`config.mk`:
```
export PLATFORM = ihp-sg13g2
export DESIGN_NAME = reg_share_arbiter_flat
export DESIGN_NICKNAME = d
export VERILOG_FILES = /design/src/rtl/reg_share_arbiter_if.sv /design/src/rtl/reg_share_arbiter.sv /design/src/flat_wrapper.sv
export SDC_FILE = /design/constraint.sdc
export NUM_CORES = 1
export LEC_CHECK = 0
export ABC_AREA = 1
export BUFFER_PORTS_ARGS = -buffer_cell sg13g2_buf_2
export CORE_MARGIN = 35
export CORE_UTILIZATION = 45
export CTS_CLUSTER_DIAMETER = 100
export DETAILED_ROUTE_END_ITERATION = 10
export GPL_TIMING_DRIVEN = 0
export PLACE_DENSITY = 0.72
export RECOVER_POWER = 50
export SKIP_LAST_GASP = 1
export SYNTH_ARGS = -nofsm -noshare
export SYNTH_HDL_FRONTEND = slang
export SYNTH_SLANG_ARGS = --single-unit
export TNS_END_PERCENT = 1
```
`constraint.sdc`:
```
create_clock -name clk -period 1.5 [get_ports clk]
set_input_delay 0.075 -clock clk [delete_from_list [all_inputs] [get_ports clk]]
set_output_delay 0.075 -clock clk [all_outputs]
set_load 0.01 [all_outputs]
```
`src/rtl/reg_share_arbiter_if.sv`:
```
// rtl/reg_share_arbiter_if.sv - request/write bus between requesters and the shared-register arbiter
//
// Purpose: bundles the four-requester access bus of reg_share_arbiter.
// Ports (as seen from the arbiter, modport slave):
//   req      in   4         per-requester access request
//   wr_en    in   4         per-requester write strobe
//   wr_data  in   4*WIDTH   packed write data, requester i at [i*WIDTH +: WIDTH]
//   gnt      out  4         registered one-hot (or zero) grant
//   q        out  WIDTH     shared register contents
//   busy     out  1         any grant active
//   timeout  out  1         one-cycle pulse after a forced release
interface reg_share_arbiter_if #(
    parameter int WIDTH = 8
);
    logic [3:0]         req;
    logic [3:0]         wr_en;
    logic [4*WIDTH-1:0] wr_data;
    logic [3:0]         gnt;
    logic [WIDTH-1:0]   q;
    logic               busy;
    logic               timeout;

    modport master (
        output req, wr_en, wr_data,
        input  gnt, q, busy, timeout
    );

    modport slave (
        input  req, wr_en, wr_data,
        output gnt, q, busy, timeout
    );
endinterface

```
`src/rtl/reg_share_arbiter.sv`:
```
// rtl/reg_share_arbiter.sv - round-robin arbiter guarding one shared register
//
// Purpose: four requesters share a WIDTH-bit register. One owner at a time is
// granted; only the owner's write strobe can load the register. Under
// contention an owner is forced off after MAX_HOLD grant cycles.
// Ports:
//   clk    in  1   rising-edge clock
//   reset  in  1   synchronous active-high reset
//   bus    slave modport of reg_share_arbiter_if (req, wr_en, wr_data in;
//          gnt, q, busy, timeout out)
module reg_share_arbiter #(
    parameter int WIDTH    = 8,
    parameter int MAX_HOLD = 4
) (
    input  logic                 clk,
    input  logic                 reset,
    reg_share_arbiter_if.slave   bus
);
    localparam logic [3:0] MAX_HOLD_C = 4'(MAX_HOLD);

    typedef enum logic {
        IDLE  = 1'b0,
        GRANT = 1'b1
    } state_t;

    state_t           state_q, state_d;
    logic [1:0]       ptr_q, ptr_d;
    logic [1:0]       owner_q, owner_d;
    logic [3:0]       cnt_q, cnt_d;
    logic [3:0]       gnt_q, gnt_d;
    logic             timeout_q, timeout_d;
    logic [WIDTH-1:0] q_q, q_d;

    logic             pick_valid;
    logic [1:0]       pick_idx;
    logic [1:0]       scan_idx;
    logic             others_req;

    // Rotating-priority scan starting at ptr: first set req bit wins.
    always_comb begin
        pick_valid = 1'b0;
        pick_idx   = ptr_q;
        scan_idx   = ptr_q;
        for (int k = 0; k < 4; k++) begin
            scan_idx = ptr_q + 2'(k);
            if (!pick_valid && bus.req[scan_idx]) begin
                pick_valid = 1'b1;
                pick_idx   = scan_idx;
            end
        end
    end

    assign others_req = |(bus.req & ~(4'b0001 << owner_q));

    always_comb begin
        state_d   = state_q;
        ptr_d     = ptr_q;
        owner_d   = owner_q;
        cnt_d     = cnt_q;
        gnt_d     = gnt_q;
        timeout_d = 1'b0;
        unique case (state_q)
            IDLE: begin
                gnt_d = 4'b0000;
                if (pick_valid) begin
                    owner_d = pick_idx;
                    gnt_d   = 4'b0001 << pick_idx;
                    cnt_d   = 4'd1;
                    state_d = GRANT;
                end
            end
            GRANT: begin
                if (!bus.req[owner_q]) begin
                    // Voluntary release: owner drops to lowest priority.
                    gnt_d   = 4'b0000;
                    ptr_d   = owner_q + 2'd1;
                    state_d = IDLE;
                end else if (cnt_q < MAX_HOLD_C) begin
                    cnt_d = cnt_q + 4'd1;
                end else if (others_req) begin
                    // Forced release: hold budget spent and someone is waiting.
                    gnt_d     = 4'b0000;
                    timeout_d = 1'b1;
                    ptr_d     = owner_q + 2'd1;
                    state_d   = IDLE;
                end
                // Otherwise sole requester keeps the grant; cnt stays saturated.
            end
            default: state_d = IDLE;
        endcase
    end

    // The write is qualified by the registered grant, so a write coinciding
    // with the release edge still lands.
    always_comb begin
        q_d = q_q;
        if (gnt_q[owner_q] && bus.wr_en[owner_q]) begin
            q_d = bus.wr_data[int'(owner_q)*WIDTH +: WIDTH];
        end
    end

    always_ff @(posedge clk) begin
        if (reset) begin
            state_q   <= IDLE;
            ptr_q     <= 2'd0;
            owner_q   <= 2'd0;
            cnt_q     <= 4'd0;
            gnt_q     <= 4'b0000;
            timeout_q <= 1'b0;
            q_q       <= '0;
        end else begin
            state_q   <= state_d;
            ptr_q     <= ptr_d;
            owner_q   <= owner_d;
            cnt_q     <= cnt_d;
            gnt_q     <= gnt_d;
            timeout_q <= timeout_d;
            q_q       <= q_d;
        end
    end

    assign bus.gnt     = gnt_q;
    assign bus.q       = q_q;
    assign bus.busy    = |gnt_q;
    assign bus.timeout = timeout_q;
endmodule
```
`src/flat_wrapper.sv`:
```
// flat-port wrapper written by rule: the top's interface ports become plain ports
module reg_share_arbiter_flat 
#(
    parameter int WIDTH    = 8,
    parameter int MAX_HOLD = 4
)
  (clk, reset, bus_req, bus_wr_en, bus_wr_data, bus_gnt, bus_q, bus_busy, bus_timeout);
  reg_share_arbiter_if #(.WIDTH(WIDTH)) bus_i ();
  input  logic clk;
  input  logic reset;
  input wire logic [$bits(bus_i.req)-1:0] bus_req;
  input wire logic [$bits(bus_i.wr_en)-1:0] bus_wr_en;
  input wire logic [$bits(bus_i.wr_data)-1:0] bus_wr_data;
  output wire logic [$bits(bus_i.gnt)-1:0] bus_gnt;
  output wire logic [$bits(bus_i.q)-1:0] bus_q;
  output wire logic [$bits(bus_i.busy)-1:0] bus_busy;
  output wire logic [$bits(bus_i.timeout)-1:0] bus_timeout;
  assign bus_i.req = bus_req;
  assign bus_i.wr_en = bus_wr_en;
  assign bus_i.wr_data = bus_wr_data;
  assign bus_gnt = bus_i.gnt;
  assign bus_q = bus_i.q;
  assign bus_busy = bus_i.busy;
  assign bus_timeout = bus_i.timeout;
  reg_share_arbiter #(.WIDTH(WIDTH), .MAX_HOLD(MAX_HOLD)) u_core (.clk(clk), .reset(reset), .bus(bus_i));
endmodule
```
---- After elaboration in Yosys (flattened, before gate mapping) ----
Cells that the tools add are included.
cells by class
  multiplexer cells ....................... 39
  bitwise operators ....................... 4
  divide/modulo/power cells ............... 0
  equality and inequality tests ........... 7
  $lt $le $gt $ge ......................... 6
  multipliers ............................. 0
  add/sub/neg operators ................... 5
  reductions and logical operators ........ 14
  shift operators ......................... 3
operators with widths
  operator             number
  $shiftx 32x6->8      1
  $mux 4               7
  $mux 1               16
  $pmux 4 s2           2
  $lt 2x3->1 const B   5
  $bmux 1 s2           7
  $mux 2               6
  $reduce_or 4->1      3
  $shl 1x2->4 const A  2
  $ne 2x2->1 const B   3
  $ne 3x3->1 const B   2
  $reduce_and 3->1     2
  $add 2x1->2 const B  2
  $add 2x2->2 const B  2
  $add 4x1->4 const B  1
  $and 4x4->4          1
  $logic_and 1x1->1    4
  $lt 4x3->1 const B   1
  $ne 2x1->1 const B   2
  $not 4->4            1
  $reduce_and 2->1     2
  $logic_not 1->1      3
  $not 1->1            2
  $pmux 1 s2           1
word-level totals
  logic and storage cells ................. 85
  memories ................................ 0
  ROM bits ................................ 0
  RAM bits ................................ 0
  register bits ........................... 22
  bits in latches ......................... 0
  input bits .............................. 42

---- Depth between registers and ports, before layout ----
Gate-level depths: netlist of run 1.
  depth after elaboration ................. 15
  mapped depth ............................ 14
  gate-level depth less buffers ........... 14

---- Worst setup path before layout of run 1 ----
No wires, ideal clock.
  path type ............................... reg2reg
  from .................................... register u_core.ptr_q[0]
  to ...................................... register u_core.gnt_q[2], in the netlist u_core.bus.gnt[2]
  data required time ...................... 1.379 ns
  arrival time ............................ 1.035 ns
  setup slack ............................. 0.344 ns
  cell stages (with the launch flop) ...... 11
  setup time .............................. 0.121 ns
  path through ............................ dfrbpq_1 buf_8 xor2_1 nand2_1 o21ai_1 nand3_1 nand2_1 nand2_1 a21oi_2 nand2_1 a21oi_2
on the way
  cells in the longest elaborated chain, start to end .. 15
RTL lines
  element                                               RTL line                  RTL
  from (decl)                                           reg_share_arbiter.sv:27   logic [1:0] ptr_q, ptr_d;
  from (signal assigned)                                reg_share_arbiter.sv:113  ptr_q <= ptr_d;
  branches (longest 13 deep; another with $add 2x1->2)  n/a
  $mux 4 *                                              reg_share_arbiter.sv:65   if (pick_valid) begin
  $pmux 4 s2 *                                          reg_share_arbiter.sv:62   unique case (state_q)
  to (signal assigned)                                  reg_share_arbiter.sv:116  gnt_q <= gnt_d;
  to (decl)                                             reg_share_arbiter.sv:30   logic [3:0] gnt_q, gnt_d;
Every way passes the cells marked *. The select of a mux whose other input is x is not followed.
A chain may end at the register's enable or synchronous reset.

---- Worst setup path after layout of run 1 ----
  from .................................... register u_core.ptr_q[0]
  to ...................................... register u_core.gnt_q[1], in the netlist u_core.bus.gnt[1]
Same word-level chain as after synthesis.

==> results of run 1 <==
final cells by class:
type | instances | area, sq um
Fill cell | 327 | 1980
Multi-Input combinational cell | 158 | 1420
Sequential cell | 22 | 1080
Timing Repair Buffer | 68 | 613
Tie cell | 22 | 160
Inverter | 21 | 129
Buffer | 6 | 87.1
Clock buffer | 5 | 72.6
Clock inverter | 2 | 10.9
synthesized netlist by cell type (all sizes together):
cell type  count  area (sq um)
xor2           1          14.5
o21ai          9          81.6
nand3         12           109
nor3           2          18.1
and3           1          12.7
nor2b          5          45.4
and2           1          9.07
tiehi          1          7.26
nand4          1          10.9
nand2         49           367
or4            1          14.5
inv           21           129
xnor2          1          14.5
buf            6          87.1
a22oi         22           239
a21o           2          25.4
dfrbpq        22          1080
nor4           1          10.9
nor2          25           192
a21oi         25           238
layout by cell type (no fill, tap or decap):
cell type / n
a21o_1: 2
a21oi_1: 23
a21oi_2: 2
a22oi_1: 22
and2_1: 1
and3_1: 1
buf_1: 21
buf_2: 44
buf_4: 12
buf_8: 2
dfrbpq_1: 20
dfrbpq_2: 2
inv_1: 17
inv_2: 5
inv_4: 1
nand2_1: 43
nand2_2: 6
nand3_1: 12
nand4_1: 1
nor2_1: 21
nor2_2: 4
nor2b_1: 5
nor3_1: 2
nor4_1: 1
o21ai_1: 9
or4_1: 1
tiehi: 22
xnor2_1: 1
xor2_1: 1
timing repair:
item / in CTS / in global routing
endpoints found under the setup margin: 10 / 16
gates resized for setup: 6 / 11
hold buffers: 0 / 0
endpoints found under the hold margin: 0 / 0
setup buffers: 0 / 5
pin swaps: 0 / 3
final timing paths:
path / to / depth (start not counted) / slack [ns] / from
hold reg to reg: u_core.cnt_q[2] / 2 / 0.29 / u_core.cnt_q[2]
hold / removal: u_core.bus.gnt[2] / 2 / 0.04 / reset
setup reg to reg: u_core.bus.gnt[1] / 13 / 0.05 / u_core.ptr_q[0]
setup / recovery: u_core.bus.gnt[1] / 13 / 0.05 / u_core.ptr_q[0]
flip-flops by register name (all words and copies together) (netlist names):
name,cells
u_core.ptr_q,2
u_core.bus.gnt,4
u_core.owner_q,2
u_core.bus.timeout,1
u_core.bus.q,8
u_core.state_q,1
u_core.cnt_q,4
cell families (layout without fill, tap and decap cells):
group | count (synthesis) | count (layout) | synth area share [%]
xor+xnor | 2 | 2 | 1.07
other cells | 1 | 22 | 0.269
buf+inv | 27 | 102 | 7.99
compound gates | 58 | 58 | 21.6
flops | 22 | 22 | 39.9
simple gates | 98 | 98 | 29.2
through the flow:
stage / power (mW) / std cells
after floorplan: 1.76 / 229
after global placement: 2.03 / 284
after detailed placement: 2.08 / 292
after CTS: 2.35 / 299
after global routing: 2.57 / 304
final: 2.41 / 304
routing by layer:
layer | GRT usage, % | share of wire [%] | up-vias
Metal1 | - | - | 891
Metal4 | 0 | 2.6 | 0
Metal3 | 6.40 | 37 | 61
Metal5 | 0 | 0 | -
Metal2 | 12.5 | 60 | 750
worst max-delay path: stages (launching register included):
cell and delay (ns):
dfrbpq_1 0.21, buf_8 0.09, buf_4 0.11, xor2_1 0.17
buf_1 0.11, o21ai_1 0.09, nand3_1 0.06, buf_4 0.10
nand2_1 0.06, nand2_1 0.07, nand3_1 0.08, nor2_1 0.09
nor2b_1 0.05, nor2b_1 0.05
report_power, final:
part	switching, mW	internal, mW	total, mW
combinational	0.674	0.435	1.11
sequential	0.0707	0.978	1.05
clock	0.129	0.127	0.256
total	0.874	1.54	2.41
==> out/metrics.cfg, run 1 <==
[floorplanning]
dieArea_sq_um=21800
start_util_pct=48.7
nWellTaps=0
num_rows=19
die_w_um=148
die_h_um=148
pin_count=56
core_sq_um=5550

[global_routing]
antenna_found_initial=0
grtUsageTotal_pct=4.57
first_global_vias=1668
overflow=0
grt_pass1_wl_um=11000
grt_max_degree=9

[timing]
rsz0062_at_grt=true
hold_slack_ns=0.0353
maxSlewHeadroom_pct=91.9
skew_ns=0.00365
fin_crit_sh_pct=96.6
period_needed_ns=1.45
worst_pin_slew_ns=0.202
fmax_ghz=0.690
tns_ns=0
maxSlewViolCount=0
fanout_violations=0
hold_viol=0
setup_ws_ns=0.0514
setup_viol=0

[finish]
area_growth_pct=32.1
post-route-cell-area_sq_um=3570
finish.utilization_pct=64.3
drive_gt1_share_pct=25.7
nets=346
antenna_cells=0

[power_and_ir_drop]
peakVddDrop_v=0.00726
p_per_area_nw_per_um2=676
leakagePower_nw=137

[route]
avgViaCountPerCell=5.60
dr.pass1.iters=4
vias=1702
drc=0
drt_wl_total_um=7680
metal4_length_um=198
routedWlPerCell_um=25.3
drt_iter0_drc=113
drt-metal2-wl_um=4640
postRouteAntennaNets=0
dr_wl_metal3_um=2840

[hold_path]
hp-class=in -> reg

[setup_path]
cp_max_fo=8
required_ns=1.57
endpoint_kind=flop
cp-start-kind=flop
critPathArrivalTime_ns=1.52
crit_type=reg -> reg

[clocking]
clock-root-buffer=buf_4
h-tree-depth=2
clk_latency_ns=0.19
cts_buffers=5
clock_sinks=22
cts_tree=done
cts.clk_slew.worst_paths_ns=0.04
cts_buffer_depth=2

[logic_synthesis]
avgSynthCellArea_sq_um=13.0
ys_seq_area_share_pct=39.9
ys_ff_latch=22
synth_cell_types=28
ys.warnings.count=1
syn_area_sq_um=2700
synth_cells=208

[outcome]
outcome=finished clean

[placed_design]
placed_area_sq_um=3410
dp_hpwl_um=6350
portBuffers=55
gp_congestion=0.478
pre_cts_slack_ns=-0.0825

[job]
drv_cap=0

Note: power is estimated with default switching activity, not from simulation.
==> inputs of run 2 (changes only) <==
--- a/config.mk
+++ b/config.mk
@@ -6,8 +6,8 @@
 export NUM_CORES = 1
 export LEC_CHECK = 0
 export ABC_AREA = 1
-export BUFFER_PORTS_ARGS = -buffer_cell sg13g2_buf_2
-export CORE_MARGIN = 35
+export BUFFER_PORTS_ARGS = -buffer_cell sg13g2_buf_1
+export CORE_MARGIN = 20
 export CORE_UTILIZATION = 45
 export CTS_CLUSTER_DIAMETER = 100
 export DETAILED_ROUTE_END_ITERATION = 10
==> run 2 against run 1 <==
  * Register-to-register slack gained 0.03 ns
  * Sequential power is essentially flat
  * Critical path depth shrank 1
  * Utilization shrank 1.0 points
  * Final cell count is the same
  * First-iteration DRC count shrank 2.7%
  * Non-clock buffer count is the same
  * Clock power is essentially flat
  * Global-route usage grew 1.8 points
  * Setup slack gained 0.030 ns
  * Hold slack gained 0.041 ns
  * Highest routed layer unchanged
==> out/metrics.cfg, run 2 (same netlist as run 1, synthesis figures left out) <==
[floorplanning]
die_h_um=118
dieArea_sq_um=13800
pin_count=56
core_sq_um=5550
num_rows=19
start_util_pct=48.7
die_w_um=118
nWellTaps=0

[power_and_ir_drop]
intPower_mw=1.54
clock_power_share_pct=10.5
leakagePower_nw=139
power.switching_mw=0.865
seqPwrFrac_pct=43.6
switching_share_pct=36.0
p_per_area_nw_per_um2=685
power_mw=2.41
peakVddDrop_v=0.00704
p_comb_share_pct=45.9

[route]
drt_wl_total_um=6540
vias=1638
dr.pass1.iters=4
routedWlPerCell_um=21.5
drt_iter0_drc=110
drc=0
postRouteAntennaNets=0
avgViaCountPerCell=5.39

[setup_path]
cp-start-kind=flop
critPathArrivalTime_ns=1.48
cp_max_fo=8
crit_type=reg -> reg
endpoint_kind=flop
required_ns=1.56

[placed_design]
placed_area_sq_um=3310
gp_congestion=0.500
dp_hpwl_um=5490
portBuffers=55

[timing]
fin_crit_sh_pct=94.6
fmax_ghz=0.705
maxSlewHeadroom_pct=92.3
rsz0062_at_grt=true
maxSlewViolCount=0
hold_slack_ns=0.0765
setup_viol=0
tns_ns=0
fanout_violations=0
hold_viol=0
skew_ns=0.00628
worst_pin_slew_ns=0.192
period_needed_ns=1.42

[finish]
final_cell_mix=buf_1, nand2_1, a22oi_1, a21oi_1, tiehi
post-route-cell-area_sq_um=3510
largest_reg_flops=8
drive_gt1_share_pct=14.1
final_common_cell=buf_1
area_growth_pct=29.9
nets=346
finish.utilization_pct=63.3
antenna_cells=0

[clocking]
clk_latency_ns=0.19
cts_buffer_depth=2
clock-root-buffer=buf_4
clock_sinks=22
cts.clk_slew.worst_paths_ns=0.05
cts_tree=done
h-tree-depth=2
cts_buffers=5

[global_routing]
grt_pass1_wl_um=9890
grtUsageTotal_pct=6.37
grt_max_degree=9
antenna_found_initial=0
overflow=0
first_global_vias=1605

[hold_path]
hp-class=in -> reg

[outcome]
outcome=finished clean

[job]
drv_cap=0

==> run 2: what timing repair did <==
| action | 4_1_cts | 5_1_grt |
|---|---|---|
| resized for setup | 7 | 15 |
| setup buffers | 1 | 4 |
| cloned | 0 | 0 |
| hold buffers | 0 | 0 |
| pin swaps | 2 | 5 |
| endpoints found under the setup margin | 11 | 14 |
==> run 2: per-layer routing <==
layer	GRT usage [%]	wire (um)	part of all wire, %	vias to the layer above
Metal3	9.07	2460	38	29
Metal5	0	0	0	-
Metal1	-	-	-	893
Metal4	0	174	2.7	0
Metal2	17.5	3900	60	716
==> run 2: final cells by class <==
class / instances / area, sq um
fill: 330 / 2040
timing repair buffer: 68 / 533
clock inverter: 2 / 10.9
clock buffer: 5 / 72.6
tie: 22 / 160
inverter: 21 / 129
sequential: 22 / 1080
buffer: 6 / 87.1
multi-input combinational: 158 / 1440
==> run 2: path summary, 6_finish.rpt <==
path,startpoint,end,slack [ns],cells after the start
worst min-delay path,reset,u_core.bus.gnt[2],0.08,2
worst max register to register,u_core.owner_q[1],u_core.bus.q[2],0.08,12
worst max-delay path,u_core.owner_q[1],u_core.bus.q[2],0.08,12
worst min register to register,u_core.cnt_q[3],u_core.cnt_q[3],0.29,1
==> run 2: critical path: stages (launching register included) <==
cell      delay (ns)
dfrbpq_2        0.23
nand2_2         0.09
inv_2           0.06
buf_2           0.13
a22oi_1         0.08
and2_1          0.08
a21o_1          0.10
buf_2           0.12
buf_4           0.10
buf_2           0.12
a21oi_1         0.09
a21oi_1         0.05
nor2_1          0.05
==> run 2: per-stage QoR <==
| step | instances | setup slack, ns |
|---|---|---|
| detailed placement | 292 | -0.104 |
| CTS | 300 | -0.0503 |
| finish | 304 | 0.0809 |
| global placement | 284 | 0.183 |
| global route | 304 | -0.0465 |
| floorplan | 229 | 0.344 |
==> run 2: power groups by stage <==
stage	logic [mW]	clock network, mW	registers, mW
3_3_place_gp	0.945	0	1.05
4_1_cts	1.01	0.258	1.04
6_report	1.11	0.253	1.05
3_5_place_dp	0.985	0	1.05
2_1_floorplan	0.710	0	1.05
5_1_grt	1.24	0.282	1.06
